<file path="src/rtl/i2s_pkg.sv">
// i2s_pkg: constants and helpers shared by the I2S/TDM receive master and its frame generator.
package i2s_pkg;
    typedef enum logic {I2S_WS = 1'b0, TDM_FSYNC = 1'b1} ws_mode_e;
    localparam int DLY_I2S = 1;
    localparam int DLY_LJ = 0;
    function automatic int ctr_width(input int num_ch, input int slot_width);
        return $clog2(num_ch * slot_width);
    endfunction
    function automatic ws_mode_e ws_mode(input int num_ch);
        return num_ch == 2 ? I2S_WS : TDM_FSYNC;
    endfunction
endpackage

</file>
<file path="src/rtl/i2s_tdm_rx_if.sv">
// i2s_tdm_rx_if: received-word stream (data plus slot tag) with valid/ready handshake.
interface i2s_tdm_rx_if #(
    parameter int DATA_WIDTH = 16,
    parameter int NUM_CH = 2
);
    localparam int CH_W = $clog2(NUM_CH);
    logic [DATA_WIDTH-1:0] o_data;
    logic [CH_W-1:0] o_ch;
    logic o_vld;
    logic i_rdy;
    modport master(output o_data, o_ch, o_vld, input i_rdy);
    modport slave(input o_data, o_ch, o_vld, output i_rdy);
endinterface

</file>
<file path="src/rtl/i2s_frame_gen.sv">
// i2s_frame_gen: frame counter, WS/frame-sync strobe and the delayed capture position (slot, bit).
module i2s_frame_gen
    import i2s_pkg::*;
#(
    parameter int SLOT_WIDTH = 16,
    parameter int NUM_CH = 2,
    parameter int DATA_DELAY = DLY_I2S,
    localparam int BW = $clog2(SLOT_WIDTH),
    localparam int CH_W = $clog2(NUM_CH)
) (
    input  logic i_sck,
    input  logic i_sys_rst_n,
    input  logic i_en,
    output logic act,
    output logic [BW-1:0] cap_bit,
    output logic [CH_W-1:0] cap_slot,
    output logic o_ws
);
    localparam int CW = ctr_width(NUM_CH, SLOT_WIDTH);
    localparam ws_mode_e MODE = ws_mode(NUM_CH);
    localparam logic [CW-1:0] P_LAST = CW'(NUM_CH * SLOT_WIDTH - 1);
    localparam logic [BW-1:0] BIT_LAST = BW'(SLOT_WIDTH - 1);
    localparam logic [CH_W-1:0] SLOT_LAST = CH_W'(NUM_CH - 1);
    // the capture position trails p by DATA_DELAY, so at p=0 it sits at F-DATA_DELAY
    localparam logic [BW-1:0] BIT_INIT = DATA_DELAY == DLY_LJ ? '0 : BIT_LAST;
    localparam logic [CH_W-1:0] SLOT_INIT = DATA_DELAY == DLY_LJ ? '0 : SLOT_LAST;
    logic run;
    logic [CW-1:0] p, p_nxt;
    logic [BW-1:0] bit_nxt;
    logic [CH_W-1:0] slot_nxt;
    assign act = i_en & run;
    always_comb begin
        p_nxt = !act ? '0 : (p == P_LAST ? '0 : p + 1'b1);
        bit_nxt = !act ? BIT_INIT : (cap_bit == BIT_LAST ? '0 : cap_bit + 1'b1);
        slot_nxt = !act ? SLOT_INIT :
                   (cap_bit != BIT_LAST ? cap_slot : (cap_slot == SLOT_LAST ? '0 : cap_slot + 1'b1));
    end
    always_ff @(posedge i_sck or negedge i_sys_rst_n) begin
        if (!i_sys_rst_n) begin
            run <= 1'b0;
            p <= '0;
            cap_bit <= BIT_INIT;
            cap_slot <= SLOT_INIT;
            o_ws <= 1'b0;
        end else begin
            run <= i_en;
            p <= p_nxt;
            cap_bit <= bit_nxt;
            cap_slot <= slot_nxt;
            o_ws <= i_en & (MODE == I2S_WS ? p_nxt >= CW'(SLOT_WIDTH) : p_nxt == '0);
        end
    end
endmodule

</file>
<file path="src/rtl/i2s_tdm_rx.sv">
// i2s_tdm_rx: I2S/TDM receive master; deserialises each slot into a tagged valid/ready word stream.
// Define I2S_RX_OVR_CNT_EN to build the saturating 16-bit overrun counter on o_ovr_cnt.
module i2s_tdm_rx
    import i2s_pkg::*;
#(
    parameter int DATA_WIDTH = 16,
    parameter int SLOT_WIDTH = 16,
    parameter int NUM_CH = 2,
    parameter int DATA_DELAY = DLY_I2S
) (
    input  logic i_sck,
    input  logic i_sys_rst_n,
    input  logic i_en,
    input  logic i_sd,
    output logic o_ws,
    output logic o_overrun,
    output logic [15:0] o_ovr_cnt,
    i2s_tdm_rx_if.master bus
);
    localparam int BW = $clog2(SLOT_WIDTH);
    localparam int CH_W = $clog2(NUM_CH);
    logic act, cap, first, last, load, armed, ovr_nxt;
    logic [BW-1:0] cap_bit;
    logic [CH_W-1:0] cap_slot;
    logic [DATA_WIDTH-1:0] shift, word;
    i2s_frame_gen #(
        .SLOT_WIDTH(SLOT_WIDTH),
        .NUM_CH(NUM_CH),
        .DATA_DELAY(DATA_DELAY)
    ) u_frame (
        .i_sck(i_sck),
        .i_sys_rst_n(i_sys_rst_n),
        .i_en(i_en),
        .act(act),
        .cap_bit(cap_bit),
        .cap_slot(cap_slot),
        .o_ws(o_ws)
    );
    // armed gates the load so a slot whose MSB was not seen since (re)start never reaches the output
    always_comb begin
        cap = act & (int'(cap_bit) < DATA_WIDTH);
        first = cap & (cap_bit == '0);
        last = cap & (int'(cap_bit) == DATA_WIDTH - 1);
        load = last & armed;
        word = {shift[DATA_WIDTH-2:0], i_sd};
        ovr_nxt = load & bus.o_vld & !bus.i_rdy;
    end
    always_ff @(posedge i_sck or negedge i_sys_rst_n) begin
        if (!i_sys_rst_n) begin
            shift <= '0;
            armed <= 1'b0;
            o_overrun <= 1'b0;
            bus.o_vld <= 1'b0;
            bus.o_data <= '0;
            bus.o_ch <= '0;
        end else begin
            shift <= !i_en ? '0 : (cap ? word : shift);
            armed <= act & (armed | first);
            o_overrun <= ovr_nxt;
            bus.o_vld <= load | (bus.o_vld & !bus.i_rdy);
            bus.o_data <= load ? word : bus.o_data;
            bus.o_ch <= load ? cap_slot : bus.o_ch;
        end
    end
`ifdef I2S_RX_OVR_CNT_EN
    always_ff @(posedge i_sck or negedge i_sys_rst_n) begin
        if (!i_sys_rst_n)
            o_ovr_cnt <= '0;
        else if (ovr_nxt && o_ovr_cnt != 16'hFFFF)
            o_ovr_cnt <= o_ovr_cnt + 16'd1;
    end
`else
    assign o_ovr_cnt = '0;
`endif
endmodule

</file>
<file path="src/flat_wrapper.sv">
// flat-port wrapper written by rule: the top's interface ports become plain ports
module i2s_tdm_rx_flat import i2s_pkg::*;
#(
    parameter int DATA_WIDTH = 16,
    parameter int SLOT_WIDTH = 16,
    parameter int NUM_CH = 2,
    parameter int DATA_DELAY = DLY_I2S
)
  (i_sck, i_sys_rst_n, i_en, i_sd, o_ws, o_overrun, o_ovr_cnt, bus_o_data, bus_o_ch, bus_o_vld, bus_i_rdy);
  i2s_tdm_rx_if #(.DATA_WIDTH(DATA_WIDTH), .NUM_CH(NUM_CH)) bus_i ();
  input  logic i_sck;
  input  logic i_sys_rst_n;
  input  logic i_en;
  input  logic i_sd;
  output logic o_ws;
  output logic o_overrun;
  output logic [15:0] o_ovr_cnt;
  output wire logic [$bits(bus_i.o_data)-1:0] bus_o_data;
  output wire logic [$bits(bus_i.o_ch)-1:0] bus_o_ch;
  output wire logic [$bits(bus_i.o_vld)-1:0] bus_o_vld;
  input wire logic [$bits(bus_i.i_rdy)-1:0] bus_i_rdy;
  assign bus_o_data = bus_i.o_data;
  assign bus_o_ch = bus_i.o_ch;
  assign bus_o_vld = bus_i.o_vld;
  assign bus_i.i_rdy = bus_i_rdy;
  i2s_tdm_rx #(.DATA_WIDTH(DATA_WIDTH), .SLOT_WIDTH(SLOT_WIDTH), .NUM_CH(NUM_CH), .DATA_DELAY(DATA_DELAY)) u_core (.i_sck(i_sck), .i_sys_rst_n(i_sys_rst_n), .i_en(i_en), .i_sd(i_sd), .o_ws(o_ws), .o_overrun(o_overrun), .o_ovr_cnt(o_ovr_cnt), .bus(bus_i));
endmodule
</file>
<file path="config.mk">
export PLATFORM = ihp-sg13g2
export DESIGN_NAME = i2s_tdm_rx_flat
export DESIGN_NICKNAME = d
export VERILOG_FILES = /design/src/rtl/i2s_pkg.sv /design/src/rtl/i2s_tdm_rx_if.sv /design/src/rtl/i2s_frame_gen.sv /design/src/rtl/i2s_tdm_rx.sv /design/src/flat_wrapper.sv
export SDC_FILE = /design/constraint.sdc
export NUM_CORES = 1
export LEC_CHECK = 0
export ABC_AREA = 0
export BUFFER_PORTS_ARGS = -buffer_cell sg13g2_buf_4
export CAP_MARGIN = 15
export CORE_ASPECT_RATIO = 1.25
export CORE_MARGIN = 22
export CORE_UTILIZATION = 49
export DETAILED_ROUTE_END_ITERATION = 7
export PLACE_DENSITY = 0.77
export SYNTH_ARGS = -nofsm -noshare
export SYNTH_HDL_FRONTEND = slang
export SYNTH_SLANG_ARGS = --single-unit
</file>
<file path="constraint.sdc">
create_clock -name i_sck -period 1.15 [get_ports i_sck]
set_clock_uncertainty 0.2 [all_clocks]
set_input_delay 0.0575 -clock i_sck [delete_from_list [all_inputs] [get_ports i_sck]]
set_output_delay 0.0575 -clock i_sck [all_outputs]
set_load 0.1 [all_outputs]
</file>
<file path="ihp-sg13g2_excerpts/config.mk">
# Excerpt of ihp-sg13g2/config.mk
# A value set with ?= is a default, which the design's own settings replace.
export DONT_USE_CELLS += \
sg13g2_lgcp_1 \
sg13g2_sighold \
sg13g2_slgcp_1 \
sg13g2_dfrbp_2
export MIN_ROUTING_LAYER    ?= Metal2
export MAX_ROUTING_LAYER    ?= Metal5
</file>
<file path="ihp-sg13g2_excerpts/tech.lef">
# Excerpt of ihp-sg13g2/lef/sg13g2_tech.lef
LAYER Metal1
  TYPE ROUTING ;
  DIRECTION HORIZONTAL ;
  PITCH 0.42 ;
  WIDTH 0.16 ;
END Metal1
LAYER Metal2
  TYPE ROUTING ;
  DIRECTION VERTICAL ;
  PITCH 0.48 ;
  WIDTH 0.20 ;
END Metal2
LAYER Metal3
  TYPE ROUTING ;
  DIRECTION HORIZONTAL ;
  PITCH 0.42 ;
  WIDTH 0.20 ;
END Metal3
LAYER Metal4
  TYPE ROUTING ;
  DIRECTION VERTICAL ;
  PITCH 0.48 ;
  WIDTH 0.20 ;
END Metal4
LAYER Metal5
  TYPE ROUTING ;
  DIRECTION HORIZONTAL ;
  PITCH 0.42 ;
  WIDTH 0.20 ;
END Metal5
# Excerpt of ihp-sg13g2/lef/sg13g2_stdcell.lef
SITE CoreSite
  CLASS CORE ;
  SIZE 0.48 BY 3.78 ;
END CoreSite
</file>
<file path="ihp-sg13g2_excerpts/setRC.tcl">
# Excerpt of ihp-sg13g2/setRC.tcl
# kohm/um and pF/um, for estimates until the routed wires are extracted.
set_layer_rc -layer Metal2 -resistance 2.53519E-03 -capacitance 1.69121E-04
set_layer_rc -layer Metal3 -resistance 1.54329E-03 -capacitance 1.82832E-04
set_layer_rc -layer Metal4 -resistance 6.31424E-04 -capacitance 1.66454E-04
set_layer_rc -layer Metal5 -resistance 6.84051E-04 -capacitance 8.57431E-05
set_wire_rc -signal -resistance 2.07259E-03 -capacitance 1.73072E-04
set_wire_rc -clock -resistance 2.48603E-03 -capacitance 1.44812E-04
</file>
<file path="ihp-sg13g2_excerpts/cells.lib">
/* Parts of the Liberty data used for synthesis and timing (excerpt, values as in the source).
   Cells: for some kinds of gate, the type with the most instances after synthesis of the first run.
   It also covers part of the worst setup path after synthesis of the first run. Delay tables are
   given for some arcs of that path. Where several tables fit an arc's edges, the slowest sets its
   delay; tables that set no delay on this path are left out. Other cells, attributes and tables are
   omitted. */
/* ihp-sg13g2/lib/sg13g2_stdcell_typ_1p20V_25C.lib */
library (sg13g2_stdcell_typ_1p20V_25C) {
  delay_model : table_lookup;
  capacitive_load_unit (1,pf);
  leakage_power_unit : "1pW";
  time_unit : "1ns";
  voltage_unit : "1V";
  input_threshold_pct_fall : 50;
  input_threshold_pct_rise : 50;
  nom_temperature : 25;
  nom_voltage : 1.2;
  output_threshold_pct_fall : 50;
  output_threshold_pct_rise : 50;
  slew_lower_threshold_pct_fall : 20;
  slew_lower_threshold_pct_rise : 20;
  slew_upper_threshold_pct_fall : 80;
  slew_upper_threshold_pct_rise : 80;
  operating_conditions (sg13g2_stdcell_typ_1p20V_25C) {
    process : 1;
    temperature : 25;
    voltage : 1.2;
  }
  lu_table_template (TIMING_DELAY_7x7ds1) {
    variable_1 : input_net_transition;
    variable_2 : total_output_net_capacitance;
  }
  cell (sg13g2_and2_1) {
    area : 9.072;
    cell_leakage_power : 137.61;
    pin (X) {
      direction : "output";
      function : "(A*B)";
    }
    pin (A) {
      direction : "input";
      capacitance : 0.00254256;
    }
    pin (B) {
      direction : "input";
      capacitance : 0.00253612;
    }
  }
  cell (sg13g2_and4_1) {
    area : 14.5152;
    pin (X) {
      direction : "output";
      function : "(A*B*C*D)";
      timing () {
        related_pin : "D";
        timing_sense : positive_unate;
        timing_type : combinational;
        cell_rise (TIMING_DELAY_7x7ds1) {
          index_1 ("0.0186, 0.0966, 0.174, 0.3294, 0.6408, 1.263, 2.5074");
          index_2 ("0.001, 0.0234, 0.039, 0.0648, 0.108, 0.18, 0.3");
          values ( \
            "0.139669, 0.222515, 0.268042, 0.340424, 0.460277, 0.659686, 0.992166", \
            "0.167619, 0.250848, 0.296248, 0.368772, 0.488779, 0.688332, 1.02136", \
            "0.188147, 0.272422, 0.317811, 0.390374, 0.51056, 0.710065, 1.04319", \
            "0.219707, 0.306693, 0.352879, 0.425586, 0.545731, 0.74549, 1.07782", \
            "0.266848, 0.358678, 0.406037, 0.478739, 0.599117, 0.799065, 1.13135", \
            "0.328531, 0.433812, 0.482444, 0.556144, 0.67682, 0.876498, 1.209", \
            "0.406744, 0.535035, 0.590055, 0.667628, 0.790693, 0.991839, 1.32368" \
          );
        }
      }
    }
    pin (A) {
      direction : "input";
      capacitance : 0.00236977;
    }
    pin (B) {
      direction : "input";
      capacitance : 0.00249579;
    }
    pin (C) {
      direction : "input";
      capacitance : 0.00249119;
    }
    pin (D) {
      direction : "input";
      capacitance : 0.00249915;
    }
  }
  cell (sg13g2_buf_1) {
    area : 7.2576;
    cell_leakage_power : 110.317;
    pin (X) {
      direction : "output";
      function : "A";
    }
    pin (A) {
      direction : "input";
      capacitance : 0.00226339;
    }
  }
  cell (sg13g2_dfrbpq_1) {
    area : 48.9888;
    cell_leakage_power : 510.516;
    pin (Q) {
      direction : "output";
      function : "IQ";
    }
    pin (CLK) {
      direction : "input";
      capacitance : 0.00276968;
    }
    pin (D) {
      direction : "input";
      capacitance : 0.00141962;
    }
    pin (RESET_B) {
      direction : "input";
      capacitance : 0.00508666;
    }
    ff (IQ,IQN) {
      clear : "RESET_B'";
      clocked_on : "CLK";
      next_state : "D";
    }
  }
  cell (sg13g2_mux2_1) {
    area : 18.144;
    cell_leakage_power : 246.339;
    pin (X) {
      direction : "output";
      function : "(!S*A0)+(S*A1)";
      timing () {
        related_pin : "S";
        timing_sense : negative_unate;
        timing_type : combinational;
        when : "(A0 * !A1)";
        cell_fall (TIMING_DELAY_7x7ds1) {
          index_1 ("0.0186, 0.0966, 0.174, 0.3294, 0.6408, 1.263, 2.5074");
          index_2 ("0.001, 0.0234, 0.039, 0.0648, 0.108, 0.18, 0.3");
          values ( \
            "0.138607, 0.204684, 0.240811, 0.299048, 0.395457, 0.555442, 0.821987", \
            "0.171992, 0.237997, 0.274246, 0.332492, 0.428918, 0.58914, 0.855724", \
            "0.193266, 0.259153, 0.295551, 0.353757, 0.450214, 0.610351, 0.876965", \
            "0.223782, 0.289763, 0.326061, 0.384371, 0.480781, 0.640974, 0.90745", \
            "0.268417, 0.334422, 0.370815, 0.429111, 0.525507, 0.685743, 0.952196", \
            "0.330238, 0.396961, 0.433315, 0.491585, 0.588106, 0.748273, 1.01484", \
            "0.412935, 0.481315, 0.517845, 0.576458, 0.672935, 0.833431, 1.0999" \
          );
        }
      }
    }
    pin (A0) {
      direction : "input";
      capacitance : 0.00278055;
    }
    pin (A1) {
      direction : "input";
      capacitance : 0.00288461;
    }
    pin (S) {
      direction : "input";
      capacitance : 0.00505031;
    }
  }
  cell (sg13g2_nor4_2) {
    area : 21.7728;
    pin (Y) {
      direction : "output";
      function : "!(A+B+C+D)";
      timing () {
        related_pin : "A";
        timing_sense : negative_unate;
        timing_type : combinational;
        cell_rise (TIMING_DELAY_7x7ds1) {
          index_1 ("0.0186, 0.0966, 0.174, 0.3294, 0.6408, 1.263, 2.5074");
          index_2 ("0.001, 0.0468, 0.078, 0.1296, 0.216, 0.36, 0.6");
          values ( \
            "0.111204, 0.386114, 0.570494, 0.875226, 1.38517, 2.23498, 3.65122", \
            "0.13666, 0.41212, 0.597162, 0.9026, 1.41326, 2.26325, 3.67965", \
            "0.153314, 0.431654, 0.616906, 0.92241, 1.43355, 2.28362, 3.69974", \
            "0.175937, 0.465974, 0.651832, 0.95763, 1.47227, 2.31937, 3.73643", \
            "0.202236, 0.523651, 0.715443, 1.02435, 1.53574, 2.3867, 3.80406", \
            "0.226634, 0.61119, 0.819002, 1.14323, 1.66535, 2.51877, 3.93516", \
            "0.251214, 0.738489, 0.981652, 1.3404, 1.89618, 2.77534, 4.20275" \
          );
        }
      }
    }
    pin (A) {
      direction : "input";
      capacitance : 0.00575888;
    }
    pin (B) {
      direction : "input";
      capacitance : 0.00571716;
    }
    pin (C) {
      direction : "input";
      capacitance : 0.00567206;
    }
    pin (D) {
      direction : "input";
      capacitance : 0.00553397;
    }
  }
}
</file>
# --- Yosys cells after proc, flatten, opt, wreduce, memory -nomap -nowiden ---
# Index checks and enable logic that the tools add are counted.
word_totals:
  regBits: 47
  inputBits: 5
  elab_cells: 43
op_classes:
  add_sub_neg: 3
  n_lt_le_gt_ge: 1
  eq_ne: 6
  n_mux: 9
  bitwise_logic: 11
  n_reduce_logical: 2
op_table:
  columns: ["operator", "count"]
  rows:
  - ["15-bit two-way mux", 2]
  - ["5-bit two-way mux", 2]
  - ["1-bit AND", 9]
  - ["4-bit two-way mux", 2]
  - ["5-bit by 1-bit adder with 5-bit output, second input constant", 1]
  - ["5-bit == test, second input constant", 1]
  - ["5-bit greater-or-equal comparator, second input constant", 1]
  - ["4-bit by 1-bit adder with 4-bit output, second input constant", 1]
  - ["4-bit by 1-bit == test with 1-bit output, second input constant", 1]
  - ["4-bit == test, second input constant", 1]
  - ["4-bit logical NOT", 1]
  - ["4-bit != test, second input constant", 1]
  - ["1-bit two-way mux", 3]
  - ["2-bit by 1-bit != test with 1-bit output, second input constant", 1]
  - ["2-bit != test, second input constant", 1]
  - ["1-bit bitwise OR", 2]
  - ["1-bit adder, second input constant", 1]
  - ["1-bit logical NOT", 1]

# --- Logic depth before layout (Yosys ltp) ---
# Gate-level depths: netlist of the first run.
depth:
  word_depth: 5
  mapped_depth: 5
  ltp_nobuf: 3

# --- Hierarchy ---
# From an unflattened synthesis of the first run, not the netlist that was laid out.
unflattened:
  cells_unflattened: 155
  area_unflattened_um2: 3547.2
by_module_without_submodules:
  columns: ["mod", "n_inst", "cells_per_inst", "area_per_inst_um2", "seq_area_each_um2"]
  rows:
  - ["i2s_tdm_rx", 1, 112, 2701.6, 1714.6]
  - ["i2s_frame_gen", 1, 43, 845.5, 538.9]

# --- Least setup slack after synthesis of the first run ---
# Ideal clock, no wire load.
synth_path:
  kind: "register to register"
  startpoint: "register u_core.u_frame.cap_bit[0]"
  endpoint: "register u_core.bus.o_ch (netlist name)"
  setup_time_ns: 0.126
  t_arrival_ns: 0.900
  slack_ns: -0.076
  stages_incl_launch_ff: 6
  path_buffers: 2
  cell_sequence: "dfrbpq_1 nor4_2 and4_1 buf_8 buf_16 mux2_1"
synth_via:
  elab_chain_cells: 3
synth_lines:
  columns: ["element", "line_no", "source"]
  rows:
  - ["from (decl)", "i2s_frame_gen.sv:15", "output logic [BW-1:0] cap_bit,"]
  - ["from (signal assigned)", "i2s_frame_gen.sv:48", "cap_bit <= bit_nxt;"]
  - ["4-bit by 1-bit == test with 1-bit output", "i2s_tdm_rx.sv:43", "last = cap & (int'(cap_bit) == DATA_WIDTH - 1);"]
  - ["1-bit AND", "i2s_tdm_rx.sv:43", null]
  - ["1-bit AND", "i2s_tdm_rx.sv:44", "load = last & armed;"]
# No other way between the ends.
# A chain may end at the register's enable or synchronous reset.

# --- Worst setup path after layout of the first run ---
layout_path:
  startpoint: "register u_core.u_frame.cap_bit[3]"
  endpoint: "register u_core.bus.o_data[2] (netlist name)"
layout_via:
  elab_chain_cells: 3
layout_lines:
  columns: ["element", "line_no"]
  rows:
  - ["4-bit by 1-bit == test with 1-bit output", "i2s_tdm_rx.sv:43"]
  - ["1-bit AND", "i2s_tdm_rx.sv:43"]
  - ["1-bit AND", "i2s_tdm_rx.sv:44"]
# No other way between the ends.

# --- The excerpt's cells in the synthesized netlist of the first run ---
synth_cell_usage:
  columns: ["lib_cell", "count", "total_area_um2"]
  rows:
  - ["dfrbpq_1", 46, 2253.5]
  - ["mux2_1", 23, 417.3]
  - ["buf_1", 18, 130.6]
  - ["and2_1", 16, 145.2]
  - ["nor4_2", 1, 21.8]
  - ["and4_1", 1, 14.5]
  - ["types not in the excerpt (17)", 45, 569.7]
  - ["all cells", 150, 3552.6]

# --- Cell delays on the worst setup path before layout of the first run ---
# Ideal clock, no wire load.
synth_path_start:
  kind: "register to register"
  launch_clock_arrival_ns: 0.0000
synth_arcs:
  columns: ["lib_cell", "arc", "edge_in_out", "input_transition_ns", "load_pF", "cell_delay_ns"]
  rows:
  - ["dfrbpq_1", "CLK -> Q", "rise -> fall", 0.0000, 0.0237, 0.2009]
  - ["nor4_2", "A -> Y", "fall -> rise", 0.0797, 0.0077, 0.1712]
  - ["and4_1", "D -> X", "rise -> rise", 0.1294, 0.0087, 0.2051]
  - ["buf_8", "A -> X", "rise -> rise", 0.0611, 0.0631, 0.1010]
  - ["buf_16", "A -> X", "rise -> rise", 0.0459, 0.0458, 0.0781]
  - ["mux2_1", "S -> X", "rise -> fall", 0.0265, 0.0014, 0.1433]
synth_capture:
  t_arrival_ns: 0.8995
  required_time_ns: 0.8240
  slack_ns: -0.0755

==> results by group, run 1 <==
Pwr
  • Lkg Pwr: approximately 0.21 uW
  • Tot Pwr: a little over 3000 uW
  • Pwr Density: 732 mW/mm^2
  • Peak VDD IR: about 4.3 mV

STA
  • Final setup viols: 17
  • Slew Viols, Final: 0
  • Worst-margin pin slew: 0.227 ns
  • Part of the cycle the worst path needs: 104%
  • Max-fanout violation count: 0
  • RSZ-0062 raised after global routing: true
  • Total Neg Setup Slack: -0.488 ns
  • Fin crit period: 1.19 ns
  • Final hold vios: 0
  • Fmax: around 840 MHz
  • Max_slew headroom: between 90% and 100%
  • Final setup margin: -0.0446 ns

Finish
  • Sequential cell area: approximately 0.0023 sq mm
  • Nets@finish: between 200 and 250
  • Final Cell Area: roughly 0.0042 sq mm
  • Fillers: 356
  • Multi-input gate area: 0.00105 sq mm
  • Synth-to-Final Area Change: 18.7%
  • Number of diodes: 0
  • Share of cells above drive strength 1: ~26%

Setup path
  • Critical path peak fanout: 4
  • CP Class: reg2reg
  • Slowest CP cell: and4_1
  • CP Launch Type: flop
  • CP arrival: 1.11 ns
  • Crit-path cells: nor4_2, and4_1, buf_2, mux2_2
  • CP bufs+invs: 1
  • Flop-to-flop setup slack: -0.04 ns
  • CP required: 1.06 ns
  • CP peak stage delay: around 0.21 ns
  • Crit end category: flop
  • CP top delay family: simple AND/OR/NAND/NOR gates

CTS
  • Clk Latency, worst-skew pair: about 0.23 ns
  • Clk sinks: between 40 and 50
  • Worst-path clk slew: 0.05 ns
  • CTS tree: built
  • CTS root buf: buf_4
  • TritonCTS Buffers: 9
  • H-tree lvl count: 3
  • Clk buf depth: 2

Synthesis
  • Yosys cell types: 23
  • Mapped Avg Cell Area: between 20 and 25 sq um
  • Seq/Total Area, Yosys: a little under two thirds
  • Post-synthesis register bit count: between 40 and 50
  • Mapped cell area: around 0.0036 sq mm
  • Synthesized instance count: 150
  • Yosys Warn Count: 1

Placed design
  • Detailed Place HPWL: 4260 um
  • Routability Congestion: 0.503
  • Post-DP Area: approximately 0.0040 sq mm
  • Port-buffer cells: 24

Global route
  • GRT Overall Usage: roughly 4.7%
  • Largest net degree at the start of global routing: 9
  • Initial antenna violation count: 0
  • Total global routing overflow: 0
  • Metal4 GRT Util: 0%
  • GR Layer Usage Metal2: roughly an eighth
  • First-pass GRT wire length: slightly above 8000 um
  • GRT Metal3 Usage: 6.22%
  • Top Usage Layer GRT: Metal2
  • Vias in the first global route: 1196

Min path
  • Worst Hold Class: reg2reg

Drt
  • Detail Route Antenna Nets: 0
  • Remaining DRCs: 0
  • DR vias/cell: 5.33
  • Post-Route WL: between 5000 and 6000 um
  • Router iterations before antenna repair: 4
  • WL per Instance: about 26 um
  • DR vias: 1115
  • Iteration-0 DRC Markers: 62

Floorplan
  • Die footprint: between 0.015 and 0.02 sq mm
  • Placement Rows: 25
  • Tap cells: 0
  • CORE AREA: roughly 0.007 sq mm
  • Die height: 139 um
  • Initial core utilization: 49.6%
  • Io pins: approximately 40
  • DIE WIDTH: about 120 um

Outcome
  • Failing checks: negative setup slack
  • Status: finished with violations

Flow run
  • Maxcap violations: 0
==> final timing paths <==
path	cells past startpoint	from	endpoint
max in group asynchronous	4	i_sys_rst_n	u_core.bus.o_data[10]$_DFFE_PN0P_
worst max register to register	4	u_core.u_frame.cap_bit[3]$_DFF_PN1_	u_core.bus.o_data[2]$_DFFE_PN0P_
min in group asynchronous	2	i_sys_rst_n	u_core.shift[7]$_DFFE_PN0P_
worst min-delay path	2	u_core.armed$_DFF_PN0_	u_core.armed$_DFF_PN0_
worst max-delay path	4	u_core.u_frame.cap_bit[3]$_DFF_PN1_	u_core.bus.o_data[2]$_DFFE_PN0P_
worst min register to register	2	u_core.armed$_DFF_PN0_	u_core.armed$_DFF_PN0_
==> worst register-to-register path: cells and delay by family, from the launching register on <==
family | cells | stage delay [ns]
flops | 1 | 0.19
simple gates | 2 | 0.36
mux | 1 | 0.19
buf+inv | 1 | 0.14
==> what timing repair did <==
action,in CTS,in global routing
setup buffers,0,0
endpoints found under the hold margin,36,0
hold buffers,4,0
gates resized for setup,0,1
setup endpoints to repair,17,26
pin swaps,0,0
gates cloned,0,0
==> sequential cells by signal (all words and copies together) (netlist names) <==
signal                   cells
u_core.shift                15
u_core.bus.o_data           16
u_core.u_frame.run           1
u_core.u_frame.p             4
u_core.u_frame.o_ws          1
u_core.bus.o_vld             1
u_core.u_frame.cap_bit       4
u_core.u_frame.cap_slot      1
u_core.bus.o_ch              1
u_core.o_overrun             1
u_core.armed                 1
==> layer usage <==
metal	part of all wire [%]	vias up	routed length [um]
Metal1	-	614	-
Metal2	63	497	3380
Metal3	37	4	2020
Metal4	0.13	0	7
Metal5	0	-	0
==> cell usage after synthesis, drive strengths merged <==
| cell | number | area [sq um] |
|---|---|---|
| and4 | 1 | 14.5 |
| dfrbpq | 46 | 2250 |
| xor2 | 4 | 58.1 |
| xnor2 | 3 | 43.5 |
| nand3 | 1 | 9.07 |
| buf | 23 | 227 |
| nand4 | 2 | 21.8 |
| and2 | 16 | 145 |
| inv | 2 | 10.9 |
| tielo | 1 | 7.26 |
| nor3 | 1 | 9.07 |
| o21ai | 1 | 9.07 |
| nand2 | 2 | 14.5 |
| nor4 | 1 | 21.8 |
| nor2 | 10 | 72.6 |
| a21oi | 1 | 9.07 |
| nor2b | 2 | 18.1 |
| mux2 | 32 | 597 |
| or2 | 1 | 10.9 |
==> where the power goes <==
group,total (uW),internal [uW],switching [uW]
Clock,679,341,338
Sequential,2190,2180,9.96
Combinational,214,53.8,160
Total,3080,2580,508
==> layout by cell type, fill, tap and decap left out <==
cell           instances
dfrbpq_1              43
buf_4                 34
mux2_1                23
buf_1                 21
and2_1                16
tielo                 16
nor2_1                10
mux2_2                 9
buf_2                  6
xor2_1                 4
inv_1                  4
dlygate4sd3_1          4
xnor2_1                3
dfrbpq_2               3
nand2_1                2
nor2b_1                2
nand4_1                2
nor3_1                 1
o21ai_1                1
nand3_1                1
a21oi_1                1
nor4_2                 1
and4_1                 1
or2_2                  1
==> final cells by class <==
class / instances / area share (%)
tie: 16 / 2.75
clock buffer: 14 / 3.96
sequential: 46 / 53.6
clock inverter: 2 / 0.258
multi-input combinational: 78 / 25.0
timing repair buffer: 51 / 14.2
inverter: 2 / 0.258
==> kinds of logic after synthesis <==
family,count (synthesis),share of synthesized area [%]
DFF,46,63.4
and+or+nand+nor,37,9.50
muxes,32,16.8
buffers and inverters,25,6.69
xor gates and xnor gates,7,2.86
AOI/OAI and AO/OA,2,0.511
other,1,0.204
==> per-stage QoR <==
stage	setup WS, ns	utilization (%)	cells	hold WS [ns]
after floorplan	-0.0136	-	165	-0.110
after global routing	-0.0760	58.8	209	0.116
after CTS	-0.0517	58.8	209	0.0928
after global placement	0.00380	55.4	189	-0.0255
after detailed placement	-0.0386	55.4	189	-0.0252
final	-0.0446	58.8	209	0.0893
Note: power is estimated with default switching activity, not from simulation.
==> run 2, diff against run 1 <==
- CORE_ASPECT_RATIO: 1.25 -> default
==> results by group, run 2 (synthesized netlist as in run 1, its figures left out) <==
STA
  • Fin crit period: 1.18 ns
  • Max_slew headroom: about nine tenths
  • Total Neg Setup Slack: -0.270 ns
  • Final hold vios: 0
  • Slew Viols, Final: 0
  • Max-fanout violation count: 0
  • Fmax: 846 MHz
  • Final setup margin: -0.0319 ns
  • Hold_ws: about 0.095 ns
  • Worst-margin pin slew: just over 0.2 ns
  • Final setup viols: 14
  • RSZ-0062 raised after global routing: true
  • Part of the cycle the worst path needs: 103%

CTS
  • Post-CTS setup buffer count: 0
  • TritonCTS Buffers: 9
  • CTS tree: built
  • Worst-path clk slew: roughly 0.05 ns
  • Clk sinks: 46
  • H-tree lvl count: 3
  • Clk buf depth: 2
  • CTS root buf: buf_4
  • Clk Latency, worst-skew pair: roughly 0.23 ns

Global route
  • Metal4 GRT Util: 0%
  • Total global routing overflow: 0
  • GRT Metal3 Usage: under 10%
  • First-pass GRT wire length: slightly below 9000 um
  • Vias in the first global route: ~1300
  • Largest net degree at the start of global routing: 9
  • Initial antenna violation count: 0
  • Top Usage Layer GRT: Metal2
  • GR Layer Usage Metal2: a little over an eighth
  • GRT Overall Usage: approximately 5.0%

Floorplan
  • Io pins: 41
  • CORE AREA: approximately 0.0071 sq mm
  • Tap cells: 0
  • Die height: between 100 and 150 um
  • DIE WIDTH: 129 um
  • Initial core utilization: a little over 50%
  • Die footprint: 0.0167 sq mm
  • Placement Rows: 22

Setup path
  • Reg-to-Reg End: u_core.bus.o_data[7]$_DFFE_PN0P_
  • Reg2reg path depth: 4
  • CP Class: reg2reg
  • CP required: approximately 1.1 ns
  • CP startpoint: u_core.u_frame.cap_bit[3]$_DFF_PN1_
  • Setup crit end: u_core.bus.o_data[7]$_DFFE_PN0P_
  • Flop-to-flop setup slack: -0.03 ns
  • CP Launch Type: flop
  • Worst r2r src: u_core.u_frame.cap_bit[3]$_DFF_PN1_
  • CP arrival: around 1.1 ns
  • Critical path peak fanout: 4
  • Crit end category: flop

Finish
  • Top reg by flops: u_core.bus.o_data
  • Number of diodes: 0
  • Share of cells above drive strength 1: 26.7%
  • Commonest non-fill, non-tap cell in the layout: dfrbpq_1
  • Max FFs per register: 16
  • Fillers: 351
  • Nets@finish: 210
  • Synth-to-Final Area Change: 19.7%
  • Sequential cell area: around 0.0023 sq mm
  • Multi-input gate area: 0.00106 sq mm
  • Most frequent cells in the layout: dfrbpq_1, buf_4, mux2_1
  • Biggest regs: u_core.bus.o_data: 16 flops, u_core.shift: 15 flops

Drt
  • DR vias/cell: around 5.5
  • Detail Route Antenna Nets: 0
  • Post-Route WL: around 5500 um
  • DR vias: ~1100
  • Iteration-0 DRC Markers: 35
  • Router iterations before antenna repair: 4
  • Remaining DRCs: 0
  • WL per Instance: roughly 26 um

Pwr
  • Lkg Pwr: 0.205 uW
  • Tot Pwr: ~3100 uW
  • Pwr Density: 729 mW/mm^2
  • Peak VDD IR: around 3 mV

Placed design
  • Routability Congestion: around 0.56
  • Place WS: -0.0500 ns
  • Port-buffer cells: 24
  • Detailed Place HPWL: ~4300 um

Outcome
  • Failing checks: negative setup slack
  • Status: finished with violations

Flow run
  • Maxcap violations: 0

Min path
  • WHS Path Cells: 2
  • Worst Hold Class: reg2reg
==> run 2: cell count changes in the layout (fill, tap and decap cells not counted), sizes merged <==
cell | previous run | this run
buf | 61 | 62
==> run 2: metrics by stage <==
step / utilization (%) / instance area, sq um / instances
after floorplan: - / 3670 / 165
after CTS: 60.2 / 4250 / 210
after global routing: 60.2 / 4250 / 210
after detailed placement: 56.4 / 3980 / 190
after global placement: 56.4 / 3980 / 190
final: 60.2 / 4250 / 210
==> run 2: worst max-delay path, cell delays in order, from the launching register on <==
cell and delay [ns]:
dfrbpq_2 0.19, nor4_2 0.14, and4_2 0.24, buf_2 0.12
mux2_2 0.18
==> run 2: power breakdown <==
part,internal [uW],switching (uW),total (uW)
Clock,341,350,691
Combinational,54.6,160,215
Sequential,2180,9.88,2190
Total,2580,520,3100
==> run 2: area by class of cell <==
class | count | area share (%)
Sequential cell | 46 | 53.1
Multi-Input combinational cell | 78 | 24.8
Timing Repair Buffer | 52 | 14.9
Clock buffer | 14 | 3.93
Tie cell | 16 | 2.73
Clock inverter | 2 | 0.256
Inverter | 2 | 0.256
==> run 2: repair_timing <==
action | CTS | global route
setup endpoints to repair | 17 | 17
resized for setup | 5 | 0
pin swaps | 1 | 1
hold endpoints to repair | 39 | 0
hold buffers | 4 | 0
==> run 2: how the worst min path moves through the flow <==
| stage | start | slack (ns) | to |
|---|---|---|---|
| 6_report | u_core.armed$_DFF_PN0_ | 0.09 | u_core.armed$_DFF_PN0_ |
| 5_1_grt | u_core.armed$_DFF_PN0_ | 0.12 | u_core.armed$_DFF_PN0_ |
| 4_1_cts | u_core.armed$_DFF_PN0_ | 0.1 | u_core.armed$_DFF_PN0_ |
| 3_5_place_dp | i_en | 0.02 | u_core.shift[7]$_DFFE_PN0P_ |
| 3_3_place_gp | i_en | 0.03 | u_core.shift[7]$_DFFE_PN0P_ |
| 2_1_floorplan | i_en | -0.11 | u_core.u_frame.run$_DFF_PN0_ |
==> run 2: layer usage <==
| layer | wire (um) | vias up |
|---|---|---|
| Metal1 | - | 617 |
| Metal2 | 3060 | 516 |
| Metal3 | 2390 | 12 |
| Metal4 | 62 | 0 |
| Metal5 | 0 | - |
